--- config.mk ---
export PLATFORM = asap7
export DESIGN_NAME = hazard_stall_ctrl_flat
export DESIGN_NICKNAME = d
export VERILOG_FILES = /design/src/rtl/hazard_stall_ctrl_pkg.sv /design/src/rtl/hazard_stall_ctrl_if.sv /design/src/rtl/hazard_ldu_detect.sv /design/src/rtl/hazard_stall_ctrl.sv /design/src/flat_wrapper.sv
export SDC_FILE = /design/constraint.sdc
export NUM_CORES = 1
export LEC_CHECK = 0
export ABC_AREA = 1
export BUFFER_PORTS_ARGS = -buffer_cell BUFx3_ASAP7_75t_R
export CAP_MARGIN = 20
export CORE_MARGIN = 1.2
export CORE_UTILIZATION = 45
export CORNER = WC
export DETAILED_ROUTE_END_ITERATION = 7
export GPL_TIMING_DRIVEN = 0
export MAX_ROUTING_LAYER = M5
export PLACE_DENSITY_LB_ADDON = 0.2
export SLEW_MARGIN = 20
export SYNTH_ARGS = -nofsm -noshare
export SYNTH_HDL_FRONTEND = slang
export SYNTH_SLANG_ARGS = --single-unit
--- constraint.sdc ---
# times in ps, capacitances in fF
create_clock -name clk -period 1160 [get_ports clk]
set_clock_uncertainty 10 [all_clocks]
set_input_delay 0 -clock clk [delete_from_list [all_inputs] [get_ports clk]]
set_output_delay 0 -clock clk [all_outputs]
set_load 2 [all_outputs]
--- src/rtl/hazard_stall_ctrl_pkg.sv ---
// Shared definitions for the RV32I pipeline hazard/stall controller:
// FSM encoding, the x0 register index and the default memory-wait timeout.
package hazard_stall_ctrl_pkg;

    typedef enum logic {
        RUN      = 1'b0,
        MEM_WAIT = 1'b1
    } hz_state_e;

    localparam logic [4:0] REG_X0          = 5'd0;
    localparam int         MEM_TIMEOUT_DEF = 200;

endpackage

--- src/rtl/hazard_stall_ctrl_if.sv ---
// Pipeline-side hazard inputs and stall/flush controls of the hazard controller.
// The pipeline drives through master; the controller consumes through slave.
interface hazard_stall_ctrl_if;
    logic [4:0]  ID_Rs1_addr;
    logic [4:0]  ID_Rs2_addr;
    logic        ID_use_rs1;
    logic        ID_use_rs2;
    logic        EX_MemRead;
    logic [4:0]  EX_Rd_addr;
    logic        EX_branch_taken;
    logic        MEM_req;
    logic        MEM_ack;
    logic        PC_stall;
    logic        IF_ID_stall;
    logic        IF_ID_flush;
    logic        ID_EX_stall;
    logic        ID_EX_flush;
    logic        EX_MEM_stall;
    logic        MEM_WB_flush;
    logic        MEM_abort;
    logic        mem_err;
    logic [31:0] stall_cnt;

    modport master (
        output ID_Rs1_addr, ID_Rs2_addr, ID_use_rs1, ID_use_rs2,
               EX_MemRead, EX_Rd_addr, EX_branch_taken, MEM_req, MEM_ack,
        input  PC_stall, IF_ID_stall, IF_ID_flush, ID_EX_stall, ID_EX_flush,
               EX_MEM_stall, MEM_WB_flush, MEM_abort, mem_err, stall_cnt
    );

    modport slave (
        input  ID_Rs1_addr, ID_Rs2_addr, ID_use_rs1, ID_use_rs2,
               EX_MemRead, EX_Rd_addr, EX_branch_taken, MEM_req, MEM_ack,
        output PC_stall, IF_ID_stall, IF_ID_flush, ID_EX_stall, ID_EX_flush,
               EX_MEM_stall, MEM_WB_flush, MEM_abort, mem_err, stall_cnt
    );
endinterface

--- src/rtl/hazard_ldu_detect.sv ---
// Combinational load-use detector: a load in EX whose rd (non-x0) is read
// by the instruction currently in ID.
module hazard_ldu_detect
    import hazard_stall_ctrl_pkg::*;
(
    input  logic       ex_mem_read_i,
    input  logic [4:0] ex_rd_addr_i,
    input  logic       id_use_rs1_i,
    input  logic [4:0] id_rs1_addr_i,
    input  logic       id_use_rs2_i,
    input  logic [4:0] id_rs2_addr_i,
    output logic       load_use_o
);

    logic rs1_hit;
    logic rs2_hit;

    assign rs1_hit    = id_use_rs1_i && (id_rs1_addr_i == ex_rd_addr_i);
    assign rs2_hit    = id_use_rs2_i && (id_rs2_addr_i == ex_rd_addr_i);
    assign load_use_o = ex_mem_read_i && (ex_rd_addr_i != REG_X0) && (rs1_hit || rs2_hit);

endmodule

--- src/rtl/hazard_stall_ctrl.sv ---
// Stall/flush controller for the 5-stage core: load-use bubbles, EX branch
// flushes and whole-pipe freezes on slow data memory, with a wait timeout.
module hazard_stall_ctrl
    import hazard_stall_ctrl_pkg::*;
#(
    parameter int TO_W        = 8,
    parameter int MEM_TIMEOUT = MEM_TIMEOUT_DEF
) (
    input  logic              clk,
    input  logic              rst_n,
    hazard_stall_ctrl_if.slave pif
);

    hz_state_e         state_q, state_d;
    logic [TO_W-1:0]   to_cnt_q, to_cnt_d;
    logic              mem_err_q, mem_err_d;
    logic [31:0]       stall_cnt_q, stall_cnt_d;

    logic load_use;
    logic timeout_hit;
    logic mem_hold;
    logic abort;
    logic pc_stall, if_id_stall, if_id_flush, id_ex_stall, id_ex_flush;
    logic ex_mem_stall, mem_wb_flush;

    hazard_ldu_detect u_ldu (
        .ex_mem_read_i (pif.EX_MemRead),
        .ex_rd_addr_i  (pif.EX_Rd_addr),
        .id_use_rs1_i  (pif.ID_use_rs1),
        .id_rs1_addr_i (pif.ID_Rs1_addr),
        .id_use_rs2_i  (pif.ID_use_rs2),
        .id_rs2_addr_i (pif.ID_Rs2_addr),
        .load_use_o    (load_use)
    );

    assign timeout_hit = (state_q == MEM_WAIT) && (to_cnt_q == TO_W'(MEM_TIMEOUT - 1));
    // A same-cycle ack beats the timeout, so abort needs ~MEM_ack as well.
    assign mem_hold    = pif.MEM_req && !pif.MEM_ack && !timeout_hit;
    assign abort       = timeout_hit && pif.MEM_req && !pif.MEM_ack;

    always_ff @(posedge clk or negedge rst_n) begin
        if (!rst_n) begin
            state_q     <= RUN;
            to_cnt_q    <= '0;
            mem_err_q   <= 1'b0;
            stall_cnt_q <= '0;
        end else begin
            state_q     <= state_d;
            to_cnt_q    <= to_cnt_d;
            mem_err_q   <= mem_err_d;
            stall_cnt_q <= stall_cnt_d;
        end
    end

    always_comb begin
        state_d      = RUN;
        to_cnt_d     = '0;
        pc_stall     = 1'b0;
        if_id_stall  = 1'b0;
        if_id_flush  = 1'b0;
        id_ex_stall  = 1'b0;
        id_ex_flush  = 1'b0;
        ex_mem_stall = 1'b0;
        mem_wb_flush = 1'b0;
        if (mem_hold) begin
            // Freeze everything up to MEM; EX hazards are re-evaluated after the hold.
            state_d      = MEM_WAIT;
            to_cnt_d     = (state_q == MEM_WAIT) ? to_cnt_q + TO_W'(1) : '0;
            pc_stall     = 1'b1;
            if_id_stall  = 1'b1;
            id_ex_stall  = 1'b1;
            ex_mem_stall = 1'b1;
            mem_wb_flush = 1'b1;
        end else begin
            mem_wb_flush = abort;
            if (pif.EX_branch_taken) begin
                if_id_flush = 1'b1;
                id_ex_flush = 1'b1;
            end else if (load_use) begin
                pc_stall    = 1'b1;
                if_id_stall = 1'b1;
                id_ex_flush = 1'b1;
            end
        end
        mem_err_d   = mem_err_q || abort;
        stall_cnt_d = stall_cnt_q + 32'(pc_stall);
    end

    // Controls are forced low for as long as reset is held.
    assign pif.PC_stall     = rst_n && pc_stall;
    assign pif.IF_ID_stall  = rst_n && if_id_stall;
    assign pif.IF_ID_flush  = rst_n && if_id_flush;
    assign pif.ID_EX_stall  = rst_n && id_ex_stall;
    assign pif.ID_EX_flush  = rst_n && id_ex_flush;
    assign pif.EX_MEM_stall = rst_n && ex_mem_stall;
    assign pif.MEM_WB_flush = rst_n && mem_wb_flush;
    assign pif.MEM_abort    = rst_n && abort;
    assign pif.mem_err      = mem_err_q;
    assign pif.stall_cnt    = stall_cnt_q;

endmodule

--- src/flat_wrapper.sv ---
// flat-port wrapper written by rule: the top's interface ports become plain ports
module hazard_stall_ctrl_flat import hazard_stall_ctrl_pkg::*;
#(
    parameter int TO_W        = 8,
    parameter int MEM_TIMEOUT = MEM_TIMEOUT_DEF
)
  (clk, rst_n, pif_ID_Rs1_addr, pif_ID_Rs2_addr, pif_ID_use_rs1, pif_ID_use_rs2, pif_EX_MemRead, pif_EX_Rd_addr, pif_EX_branch_taken, pif_MEM_req, pif_MEM_ack, pif_PC_stall, pif_IF_ID_stall, pif_IF_ID_flush, pif_ID_EX_stall, pif_ID_EX_flush, pif_EX_MEM_stall, pif_MEM_WB_flush, pif_MEM_abort, pif_mem_err, pif_stall_cnt);
  hazard_stall_ctrl_if pif_i ();
  input  logic clk;
  input  logic rst_n;
  input wire logic [$bits(pif_i.ID_Rs1_addr)-1:0] pif_ID_Rs1_addr;
  input wire logic [$bits(pif_i.ID_Rs2_addr)-1:0] pif_ID_Rs2_addr;
  input wire logic [$bits(pif_i.ID_use_rs1)-1:0] pif_ID_use_rs1;
  input wire logic [$bits(pif_i.ID_use_rs2)-1:0] pif_ID_use_rs2;
  input wire logic [$bits(pif_i.EX_MemRead)-1:0] pif_EX_MemRead;
  input wire logic [$bits(pif_i.EX_Rd_addr)-1:0] pif_EX_Rd_addr;
  input wire logic [$bits(pif_i.EX_branch_taken)-1:0] pif_EX_branch_taken;
  input wire logic [$bits(pif_i.MEM_req)-1:0] pif_MEM_req;
  input wire logic [$bits(pif_i.MEM_ack)-1:0] pif_MEM_ack;
  output wire logic [$bits(pif_i.PC_stall)-1:0] pif_PC_stall;
  output wire logic [$bits(pif_i.IF_ID_stall)-1:0] pif_IF_ID_stall;
  output wire logic [$bits(pif_i.IF_ID_flush)-1:0] pif_IF_ID_flush;
  output wire logic [$bits(pif_i.ID_EX_stall)-1:0] pif_ID_EX_stall;
  output wire logic [$bits(pif_i.ID_EX_flush)-1:0] pif_ID_EX_flush;
  output wire logic [$bits(pif_i.EX_MEM_stall)-1:0] pif_EX_MEM_stall;
  output wire logic [$bits(pif_i.MEM_WB_flush)-1:0] pif_MEM_WB_flush;
  output wire logic [$bits(pif_i.MEM_abort)-1:0] pif_MEM_abort;
  output wire logic [$bits(pif_i.mem_err)-1:0] pif_mem_err;
  output wire logic [$bits(pif_i.stall_cnt)-1:0] pif_stall_cnt;
  assign pif_i.ID_Rs1_addr = pif_ID_Rs1_addr;
  assign pif_i.ID_Rs2_addr = pif_ID_Rs2_addr;
  assign pif_i.ID_use_rs1 = pif_ID_use_rs1;
  assign pif_i.ID_use_rs2 = pif_ID_use_rs2;
  assign pif_i.EX_MemRead = pif_EX_MemRead;
  assign pif_i.EX_Rd_addr = pif_EX_Rd_addr;
  assign pif_i.EX_branch_taken = pif_EX_branch_taken;
  assign pif_i.MEM_req = pif_MEM_req;
  assign pif_i.MEM_ack = pif_MEM_ack;
  assign pif_PC_stall = pif_i.PC_stall;
  assign pif_IF_ID_stall = pif_i.IF_ID_stall;
  assign pif_IF_ID_flush = pif_i.IF_ID_flush;
  assign pif_ID_EX_stall = pif_i.ID_EX_stall;
  assign pif_ID_EX_flush = pif_i.ID_EX_flush;
  assign pif_EX_MEM_stall = pif_i.EX_MEM_stall;
  assign pif_MEM_WB_flush = pif_i.MEM_WB_flush;
  assign pif_MEM_abort = pif_i.MEM_abort;
  assign pif_mem_err = pif_i.mem_err;
  assign pif_stall_cnt = pif_i.stall_cnt;
  hazard_stall_ctrl #(.TO_W(TO_W), .MEM_TIMEOUT(MEM_TIMEOUT)) u_core (.clk(clk), .rst_n(rst_n), .pif(pif_i));
endmodule
# --- Yosys cells after proc, flatten, opt, wreduce, memory -nomap -nowiden ---
# Cells that the tools add are included.
word_totals:
  register_bits: 42
  latchBits: 0
  ramBits: 0
  romBits: 0
  inputBits: 23
  word_cells: 40
  n_memories: 0
op_classes:
  addsub: 2
  mul: 0
  div: 0
  n_lt_le_gt_ge: 0
  eq_ne: 3
  shift: 0
  n_mux: 11
  n_bitwise: 0
  reduce_logical: 20
ops:
  columns: ["op", "count"]
  rows:
  - ["$add 32x1->32", 1]
  - ["$mux 8", 2]
  - ["$logic_and 1x1->1", 15]
  - ["$eq 5x5->1", 2]
  - ["$mux 1", 9]
  - ["$add 8x1->8 const B", 1]
  - ["$eq 8x8->1 const B", 1]
  - ["$reduce_bool 5->1", 1]
  - ["$logic_not 1->1", 2]
  - ["$logic_or 1x1->1", 2]

# --- Logic depth before layout (Yosys ltp) ---
# Gate-level depths: netlist (run 1).
logic_depth:
  word_depth: 8
  mapped_depth: 10
  ltp_nobuf: 10

# --- Hierarchy ---
# From an unflattened synthesis (run 1), not the netlist that was laid out.
hier_totals:
  hier_cells: 291
  hier_area_um2: 41.188
by_module_without_submodules:
  columns: ["mod", "n_inst", "cells_each", "area_per_inst_um2"]
  rows:
  - ["hazard_stall_ctrl", 1, 267, 38.098]
  - ["hazard_ldu_detect", 1, 24, 3.091]

# --- Least setup slack after synthesis (run 1) ---
# Ideal clock, no wire load.
synth_path:
  path_type: "register to register"
  startpoint: "register u_core.to_cnt_q[0]"
  endpoint: "register u_core.stall_cnt_q[8], in the netlist u_core.pif.stall_cnt[8]"
  setup_time_ps: 34.4
  t_arrival_ps: 493.5
  t_required_ps: 1115.6
  path_slack_ps: 622.1
  stages_incl_launch_ff: 11
  path_buffers: 0
  synth_period_minus_slack_ps: 537.9
  path_cell_list: "DFFASRHQNx1 NOR2x2 AND3x1 INVx1 OAI21x1 OAI21x1 NAND2x2 NOR2x2 NAND2x2 NOR2x1 XOR2x2"
synth_via:
  elab_chain_cells: 6
synth_rtl:
  columns: ["item", "line", "source"]
  rows:
  - ["start, declared", "hazard_stall_ctrl.sv:15", "logic [TO_W-1:0] to_cnt_q, to_cnt_d;"]
  - ["start signal, assigned", "hazard_stall_ctrl.sv:49", "to_cnt_q <= to_cnt_d;"]
  - ["$eq 8x8->1", "hazard_stall_ctrl.sv:36", "assign timeout_hit = (state_q == MEM_WAIT) && (to_cnt_q == TO_W'(MEM_TIMEOUT - 1));"]
  - ["$logic_and 1x1->1", "hazard_stall_ctrl.sv:36", null]
  - ["$logic_not 1->1", "hazard_stall_ctrl.sv:38", "assign mem_hold = pif.MEM_req && !pif.MEM_ack && !timeout_hit;"]
  - ["$logic_and 1x1->1", "hazard_stall_ctrl.sv:38", null]
  - ["$mux 1", "hazard_stall_ctrl.sv:65", "if (mem_hold) begin"]
  - ["$add 32x1->32", "hazard_stall_ctrl.sv:86", "stall_cnt_d = stall_cnt_q + 32'(pc_stall);"]
  - ["via u_core.stall_cnt_d[8]", "hazard_stall_ctrl.sv:17", "logic [31:0] stall_cnt_q, stall_cnt_d;"]
  - ["end signal, assigned", "hazard_stall_ctrl.sv:51", "stall_cnt_q <= stall_cnt_d;"]
  - ["end, declared", "hazard_stall_ctrl.sv:17", null]
# The timed path passes the listed nets, and every way through them passes these cells.

# --- Worst setup path in the final report (run 1) ---
# Ends and elaborated chain as after synthesis.

==> results of run 1 <==
cell families after synthesis:
family / after synthesis / synth area share [%]
buffers and inverters: 64 / 7.55
AND/OR/NAND/NOR: 124 / 32.1
flip-flops: 42 / 40.6
AO/OA/AOI/OAI: 17 / 4.87
XOR/XNOR: 36 / 14.7
other: 1 / 0.112
worst max-delay path: stages, from the launching register on:
cell	delay, ps
DFFASRHQNx1	128
NOR2x2	27
AND3x1	46
INVx1	24
OAI21x1	49
OAI21x1	79
NAND2x2	63
NOR2x2	38
NAND2x2	31
NOR2x1	22
XOR2x2	51
path summary, 6_finish.rpt:
kind	from	to	slack (ps)	cells past startpoint
setup / recovery	u_core.to_cnt_q[0]	u_core.pif.stall_cnt[8]	558	10
hold / removal	rst_n	u_core.to_cnt_q[6]	1	5
setup reg to reg	u_core.to_cnt_q[0]	u_core.pif.stall_cnt[8]	558	10
hold reg to reg	u_core.to_cnt_q[7]	u_core.to_cnt_q[7]	84	1
max in group asynchronous	rst_n	u_core.pif.stall_cnt[15]	1088	5
min in group clk	pif_EX_branch_taken	u_core.pif.stall_cnt[0]	10	4
layer usage:
metal  vias up  GRT usage, %  routed length, µm
M7           -             -                  0
M6           0             -                  0
M5           0          2.45                 45
M4          43          2.14                 44
M3         121          13.7                352
M2        1423          14.6                289
M1        1067             -                  -
synthesized netlist by cell type:
master	number
NAND2x1	28
INVx1	56
AOI21x1	2
OA21x2	3
NOR2x2	3
AND5x1	1
OR4x1	2
XNOR2x2	10
OR3x1	3
XOR2x2	26
AO21x1	3
AND4x1	6
NAND2x2	2
BUFx2	3
NAND3x2	1
AND3x2	1
NOR2x1	26
AND2x2	10
NAND3x1	9
OAI21x1	8
DFFASRHQNx1	42
AOI211x1	1
NOR3x1	6
INVx2	5
AND3x1	26
TIEHIx1	1
sequential cells by signal, indices dropped and copies added, names as in the netlist:
name	flops
u_core.state_q	1
u_core.pif.mem_err	1
u_core.pif.stall_cnt	32
u_core.to_cnt_q	8
what timing repair did:
action	CTS	global route
hold buffers	10	0
endpoints found under the hold margin	45	0
setup buffers	0	0
power groups by stage:
stage / clock, mW / combinational [mW] / sequential [mW]
after detailed placement: 0 / 0.0308 / 0.0320
after floorplan: 0 / 0.0213 / 0.0316
after global placement: 0 / 0.0306 / 0.0318
final: 0.0167 / 0.0310 / 0.0311
after global routing: 0.0179 / 0.0328 / 0.0314
after CTS: 0.0170 / 0.0314 / 0.0311
per-stage QoR:
| step | total power [mW] | utilization, % |
|---|---|---|
| CTS | 0.0795 | 58.5 |
| finish | 0.0788 | 58.5 |
| global route | 0.0821 | 58.5 |
| global placement | 0.0624 | 56.9 |
| floorplan | 0.0528 | - |
| detailed placement | 0.0627 | 56.9 |
layout make-up:
type | instances | share of cell area (%)
multi-input combinational | 177 | 40.6
sequential | 42 | 31.9
timing repair buffer | 73 | 12.6
inverter | 61 | 5.49
tap | 68 | 3.97
tie | 42 | 3.68
clock buffer | 6 | 1.08
buffer | 3 | 0.438
clock inverter | 1 | 0.146
==> impl_metrics.toml, run 1 <==
[power]
power.leakage_nw = 540
seqPwrFrac_pct = 39.5
p_switching_mw = 0.0302
clkPwrFrac_pct = 21.2
intPower_mw = 0.0481
power_density_nw_per_um2 = 1580
switching_share_pct = 38.4
peakVddDrop_mv = 0.560
power_frac_comb_pct = 39.3

[sta]
grt_setup_unrepaired = "false"
tns_ps = 0
hold_slack_ps = 1.18
fmax_mhz = 1660
worst_slew_pin_slew_ps = 162
fin_crit_sh_pct = 51.9
period_minus_slack_ps = 602
setup_viol = 0
hold_viol = 0
drv_slew = 0
fin_ws_ps = 558
slew_headroom_pct = 49.4

[final_layout]
final_cell_area_um2 = 49.9
diodes = 0
area_delta_synth_final_pct = 27.3
finalNetCount = 428
seqCellArea_um2 = 15.9
nFillCells = 485
fin_cells = 473
final_layout_size_suffix_gt1_share_pct = 35.6
final_cell_mix = "63 x BUFx3, 56 x INVx1, 42 x DFFASRHQNx1, 42 x TIEHIx1, 28 x NAND2x1"
layout_commonest_cell = "BUFx3"
multi_input_area_um2 = 20.3

[floorplanning]
rows = 34
die_x_um = 11.7
die_y_um = 11.7
start_util_pct = 46.0
ios = 64
core_um2 = 85.3
die_area_um2 = 138

[worst_setup_path]
critPathRequiredTime_ps = 1203
critPathMaxFanout = 7
path_class = "register to register"
cp-end-kind = "register"
cp-start-kind = "register"
arrival_ps = 646

[yosys]
synthCells = 284
synth_top_area_share_pct = 40.6
synth_area_um2 = 39.2
ys_ff_latch = 42
yosysWarnings = 1
netlist_top_cells_area = "DFFASRHQNx1 41%, XOR2x2 11%, INVx1 6.2%, NAND2x1 6.2%, AND3x1 5.8%"
synth_area_per_cell_um2 = 0.138
synth_seq_area_share_pct = 40.6
synth.distinct_cells = 26
yosys.area.top_type = "DFFASRHQNx1"

[placed_design]
dp.final_hpwl_um = 588
dp.cells = 456
dp_slack_ps = 573
port_buffers = 63
dpl-instance-area_um2 = 48.5
gp_congestion = 0.612

[clocking]
clk_latency_ps = 83
cts_sinks = 42
clock_path_buffers = 2
clk_pin_slew_ps = 63
htreeDepth = 2
cts_made_buffers = 5
cts_tree = "done"
clockRootBuffer = "BUFx2"

[flow_run]
drv_cap = 0

[route]
totalWireLength_um = 732
firstDrtPassIters = 4
routedWlPerCell_um = 1.55
via_per_inst = 5.61
drtAntennaViolNets = 0
drcViolationCount = 0
drtIter0Drc = 37
vias = 2654

[global_route]
first_global_vias = 2684
grt_max_degree = 43
overflow = 0
grt_pass1_wl_mm = 1.20
grt.total_usage_pct = 8.79

[outcome]
status = "complete, no violations"

[worst_hold_path]
hold_class = "primary input to asynchronous set/reset pin"
(Power assumes the default switching activity.)
==> run 2, diff against run 1 <==
ABC_AREA = 0   (was 1)
clock period = 538 ps   (was 1160 ps; I/O delays follow)
==> impl_metrics.toml, run 2 <==
[worst_setup_path]
cp-start-kind = "register"
critPathMaxFanout = 11
path_class = "register to output pin"
cp-end-kind = "output pin"
arrival_ps = 503
critPathRequiredTime_ps = 528

[final_layout]
final_layout_size_suffix_gt1_share_pct = 40.3
largest_reg_flops = 32
fin_cells = 473
final_util_pct = 61.0
area_delta_synth_final_pct = 28.3
layout_commonest_cell = "BUFx3"
diodes = 0
final_cell_mix = "65 x BUFx3, 54 x INVx1, 42 x DFFASRHQNx1, 42 x TIEHIx1, 30 x BUFx2"
finalNetCount = 429

[yosys]
synthTopCellsByCount = "54 x INVx1, 42 x DFFASRHQNx1, 29 x XNOR2x1"
yosys.area.top_type = "DFFASRHQNx1"
ys_ff_latch = 42
netlist_top_cells_area = "DFFASRHQNx1 41%, XNOR2x1 13%, INVx1 6.0%, OA211x2 5.4%, XNOR2x2 4.5%"
synthCells = 278
synth_most_common_cell = "INVx1"
synth_seq_area_share_pct = 40.7
synthArstFlopShare_pct = 100
synth.distinct_cells = 27
synth_area_per_cell_um2 = 0.141
yosysWarnings = 1
synth_area_um2 = 39.1
synthFlopType = "DFFASRHQNx1"
synth_top_area_share_pct = 40.7

[floorplanning]
core_um2 = 82.3
die_area_um2 = 138
rows = 33
ios = 64
start_util_pct = 47.6
die_x_um = 11.7
die_y_um = 11.7

[route]
route.m3.wl_um = 384
drcViolationCount = 0
routedWlPerCell_um = 1.71
firstDrtPassIters = 4
via_per_inst = 6.18
vias = 2924
m2Wirelength_um = 324
route.m4.wl_um = 63
drtIter0Drc = 104
totalWireLength_um = 807
drtAntennaViolNets = 0
top_layer = "M5"

[clocking]
clk_pin_slew_ps = 60
cts_tree = "done"
clockRootBuffer = "BUFx2"
clock_path_buffers = 2
cts_made_buffers = 5
clk_latency_ps = 82
cts_sinks = 42
htreeDepth = 2

[placed_design]
dp.final_hpwl_um = 600
dp.cells = 448
gp_congestion = 0.568
port_buffers = 63

[sta]
hold_viol = 0
setup_viol = 0
tns_ps = 0
fin_crit_sh_pct = 95.3
period_minus_slack_ps = 513
slew_headroom_pct = 66.2
grt_setup_unrepaired = "false"
hold_slack_ps = 5.88
drv_slew = 0
worst_slew_pin_slew_ps = 108
fmax_mhz = 1950

[outcome]
status = "complete, no violations"

[global_route]
overflow = 0
grt_max_degree = 43
grt_pass1_wl_mm = 1.34
first_global_vias = 2854
grt.total_usage_pct = 9.69

[power]
power_mw = 0.251
peakVddDrop_mv = 1.96
power_density_nw_per_um2 = 5010
power.leakage_nw = 536

[worst_hold_path]
hold_class = "primary input to asynchronous set/reset pin"

[flow_run]
drv_cap = 0
-- run 2: cell count changes in the layout (fill, tap and decap cells not counted), sizes merged, moves of 6 or more --
cell	before	now
NAND3	10	0
BUF	82	97
NOR3	6	0
XNOR2	10	40
XOR2	26	3
AND3	27	19
OA211	0	18
OAI21	8	1
OR5	0	11
OA21	3	17
NOR2	29	9
NAND2	30	5
OR2	0	6
OR3	3	15
-- run 2: repair_timing --
item	4_1_cts	5_1_grt
endpoints found under the hold margin	44	0
hold buffers	9	0
cloned	0	0
setup buffers	9	0
pin swaps	3	3
endpoints found under the setup margin	4	1
-- run 2: worst paths after layout --
check                                         startpoint                        to  slack, ps  cells after the start
worst max-delay path                  u_core.to_cnt_q[3]              pif_PC_stall         25                      8
worst min-delay path                               rst_n  u_core.pif.stall_cnt[10]          6                      5
worst max register to register  u_core.pif.stall_cnt[12]  u_core.pif.stall_cnt[31]         43                      6
worst min register to register  u_core.pif.stall_cnt[30]  u_core.pif.stall_cnt[30]         75                      1
max in group asynchronous                          rst_n  u_core.pif.stall_cnt[25]        464                      5
min in group clk                             pif_MEM_ack        u_core.pif.mem_err         19                      6
-- run 2: area by class of cell --
cell class,instances,area [µm²]
buffer,10,0.802
clock buffer,6,0.437
clock inverter,2,0.160
fill,502,32.1
inverter,55,2.42
multi-input combinational,169,19.8
sequential,42,15.9
tap,66,1.92
tie,42,1.84
timing repair buffer,81,6.90
-- run 2: layer usage --
metal / track usage [%] / vias to the layer above
M1: - / 1090
M2: 18.0 / 1627
M3: 14.2 / 173
M4: 1.90 / 34
M5: 2.38 / 0
M6: - / 0
M7: - / -
-- run 2: where the power goes --
group / internal (mW) / switching, mW
Clock: 0.0103 / 0.0236
Sequential: 0.0841 / 0.0241
Combinational: 0.0558 / 0.0529
-- run 2: critical path: stages, from the launching register on --
cell and delay [ps]:
DFFASRHQNx1 105, NAND2x1 18, OR3x1 46, OR4x1 68, AND2x4 46, OR2x2 44
AND2x2 34, BUFx2 28, BUFx3 29
-- run 2: cells by family (layout without fill, tap and decap cells) --
kind of cell           Yosys count  after routing  share of synthesized area, %
AND/OR/NAND/NOR                 88             88                          21.3
buffers and inverters           66            154                          8.60
XOR/XNOR                        43             43                          18.7
flip-flops                      42             42                          40.7
AO/OA/AOI/OAI                   38             38                          10.6
other                            1             42                         0.112
-- run 2: per-stage QoR --
stage	cell area, µm²	setup slack, ps
after floorplan	40.9	80.7
after global placement	48.4	51.7
after detailed placement	48.4	50.5
after CTS	50.4	7.22
after global routing	50.2	0.283
final	50.2	25.4
==> run 3, diff against run 2 <==
BUFFER_PORTS_ARGS = default   (was -buffer_cell BUFx3_ASAP7_75t_R)
DONT_BUFFER_PORTS = 1   (was default)
GPL_TIMING_DRIVEN = default   (was 0)
==> impl_metrics.toml, run 3 (synthesized netlist as in run 2, its figures left out) <==
[outcome]
status = "complete, no violations"

[clocking]
htreeDepth = 2
clk_latency_ps = 84
clockRootBuffer = "BUFx2"
cts_made_buffers = 5
clk_pin_slew_ps = 66
cts_sinks = 42
clock_path_buffers = 2
cts_tree = "done"

[route]
routedWlPerCell_um = 1.90
firstDrtPassIters = 3
drtIter0Drc = 70
vias = 2719
drcViolationCount = 0
drtAntennaViolNets = 0
via_per_inst = 6.57
totalWireLength_um = 787

[worst_setup_path]
slowest_delay_ps = 119
critical_path_buf_inv_count = 0
critPathRequiredTime_ps = 528
worstPathCellList = "NAND2x1 > OR3x1 > OR4x1 > AND2x6 > OR2x2 > AND2x2"
arrival_ps = 509
worst-r2r-setup-slack_ps = 43
cpLargestDelayFamily = "simple AND/OR/NAND/NOR gates"
cp-start-kind = "register"
cp_slowest_cell = "DFFASRHQNx1"
cp-end-kind = "output pin"
critPathMaxFanout = 34
path_class = "register to output pin"

[floorplanning]
rows = 33
die_y_um = 11.7
die_x_um = 11.7
core_um2 = 82.3
ios = 64
start_util_pct = 47.6
die_area_um2 = 138

[sta]
period_minus_slack_ps = 519
drv_slew = 0
tns_ps = 0
fmax_mhz = 1920
grt_setup_unrepaired = "false"
worst_slew_pin_slew_ps = 171
hold_viol = 0
slew_headroom_pct = 46.5
setup_viol = 0
fin_crit_sh_pct = 96.6
fin_ws_ps = 18.5

[final_layout]
area_delta_synth_final_pct = 15.6
fin_cells = 414
largest_reg_flops = 32
layout_commonest_cell = "INVx1"
final_util_pct = 55.0
final_cell_area_um2 = 45.3
finalNetCount = 370
diodes = 0
final_cell_mix = "54 x INVx1, 42 x DFFASRHQNx1, 42 x TIEHIx1"
final_layout_size_suffix_gt1_share_pct = 30.2

[placed_design]
dp_slack_ps = 61.2
port_buffers = 0
dp.final_hpwl_um = 574
dp.cells = 390
gp_congestion = 0.584
dpl-instance-area_um2 = 43.1

[power]
seqPwrFrac_pct = 41.3
p_switching_mw = 0.0979
switching_share_pct = 40.0
intPower_mw = 0.146
power_frac_comb_pct = 40.7
power.leakage_nw = 438
clkPwrFrac_pct = 18.0
peakVddDrop_mv = 2.28
power_density_nw_per_um2 = 5400

[global_route]
overflow = 0
first_global_vias = 2445
grt.total_usage_pct = 9.24
grt_max_degree = 43
grt_pass1_wl_mm = 1.24

[worst_hold_path]
hold_class = "primary input to asynchronous set/reset pin"

[flow_run]
drv_cap = 0
==> run 3: cell types whose count changed in the layout (fill, tap and decap cells not counted) <==
cell,delta
BUFx3,-65
BUFx6f,+1
BUFx2,+5
BUFx4f,-1
AND2x6,+1
INVx4,-1
BUFx10,+2
AND2x4,-1
==> run 3: timing repair <==
action	in CTS	in global routing
endpoints found under the setup margin	2	3
setup buffers	1	3
pin swaps	0	2
hold buffers	12	0
endpoints found under the hold margin	52	0
==> run 3: layer usage <==
layer	vias to the layer above	routed length [µm]	global-route usage [%]	part of all wire, %
M7	-	0	-	0
M6	0	0	-	0
M5	0	32	2.17	4.1
M4	38	98	3.10	12
M3	196	357	12.9	45
M2	1515	298	16.8	38
M1	970	-	-	-
==> run 3: layout make-up <==
class	instances	area (µm²)
tie	42	1.84
inverter	55	2.42
timing repair buffer	32	2.48
fill	445	37.0
tap	66	1.92
sequential	42	15.9
clock buffer	7	0.773
multi-input combinational	169	19.8
clock inverter	1	0.0729
==> run 3: path summary, 6_finish.rpt <==
kind / start / to / cells past startpoint
max reg2reg: u_core.pif.stall_cnt[15] / u_core.pif.stall_cnt[31] / 6
max: u_core.to_cnt_q[3] / pif_IF_ID_stall / 6
min in group clk: pif_EX_branch_taken / pif_IF_ID_flush / 1
min reg2reg: u_core.pif.stall_cnt[30] / u_core.pif.stall_cnt[30] / 1
max in group asynchronous: rst_n / u_core.pif.stall_cnt[8] / 6
min: rst_n / u_core.pif.mem_err / 6
==> run 3: worst reg2reg max path, delay by kind of cell (launching register included) <==
| family | cells | stage delay, ps |
|---|---|---|
| xor+xnor | 1 | 33 |
| simple gates | 4 | 260 |
| compound gates | 1 | 38 |
| flops | 1 | 123 |
==> run 3: power by group through the flow <==
stage	logic (mW)	clock network [mW]	registers, mW
floorplan	0.0726	0	0.106
global placement	0.0960	0	0.102
detailed placement	0.0965	0	0.103
CTS	0.0997	0.0445	0.101
global route	0.105	0.0470	0.103
finish	0.0994	0.0441	0.101
==> run 3: through the flow <==
step / power (mW) / hold WS (ps)
after global placement: 0.199 / -36.4
after CTS: 0.245 / 13.1
after global routing: 0.255 / 17.0
final: 0.244 / 11.2
after detailed placement: 0.199 / -36.2
after floorplan: 0.179 / -38.2
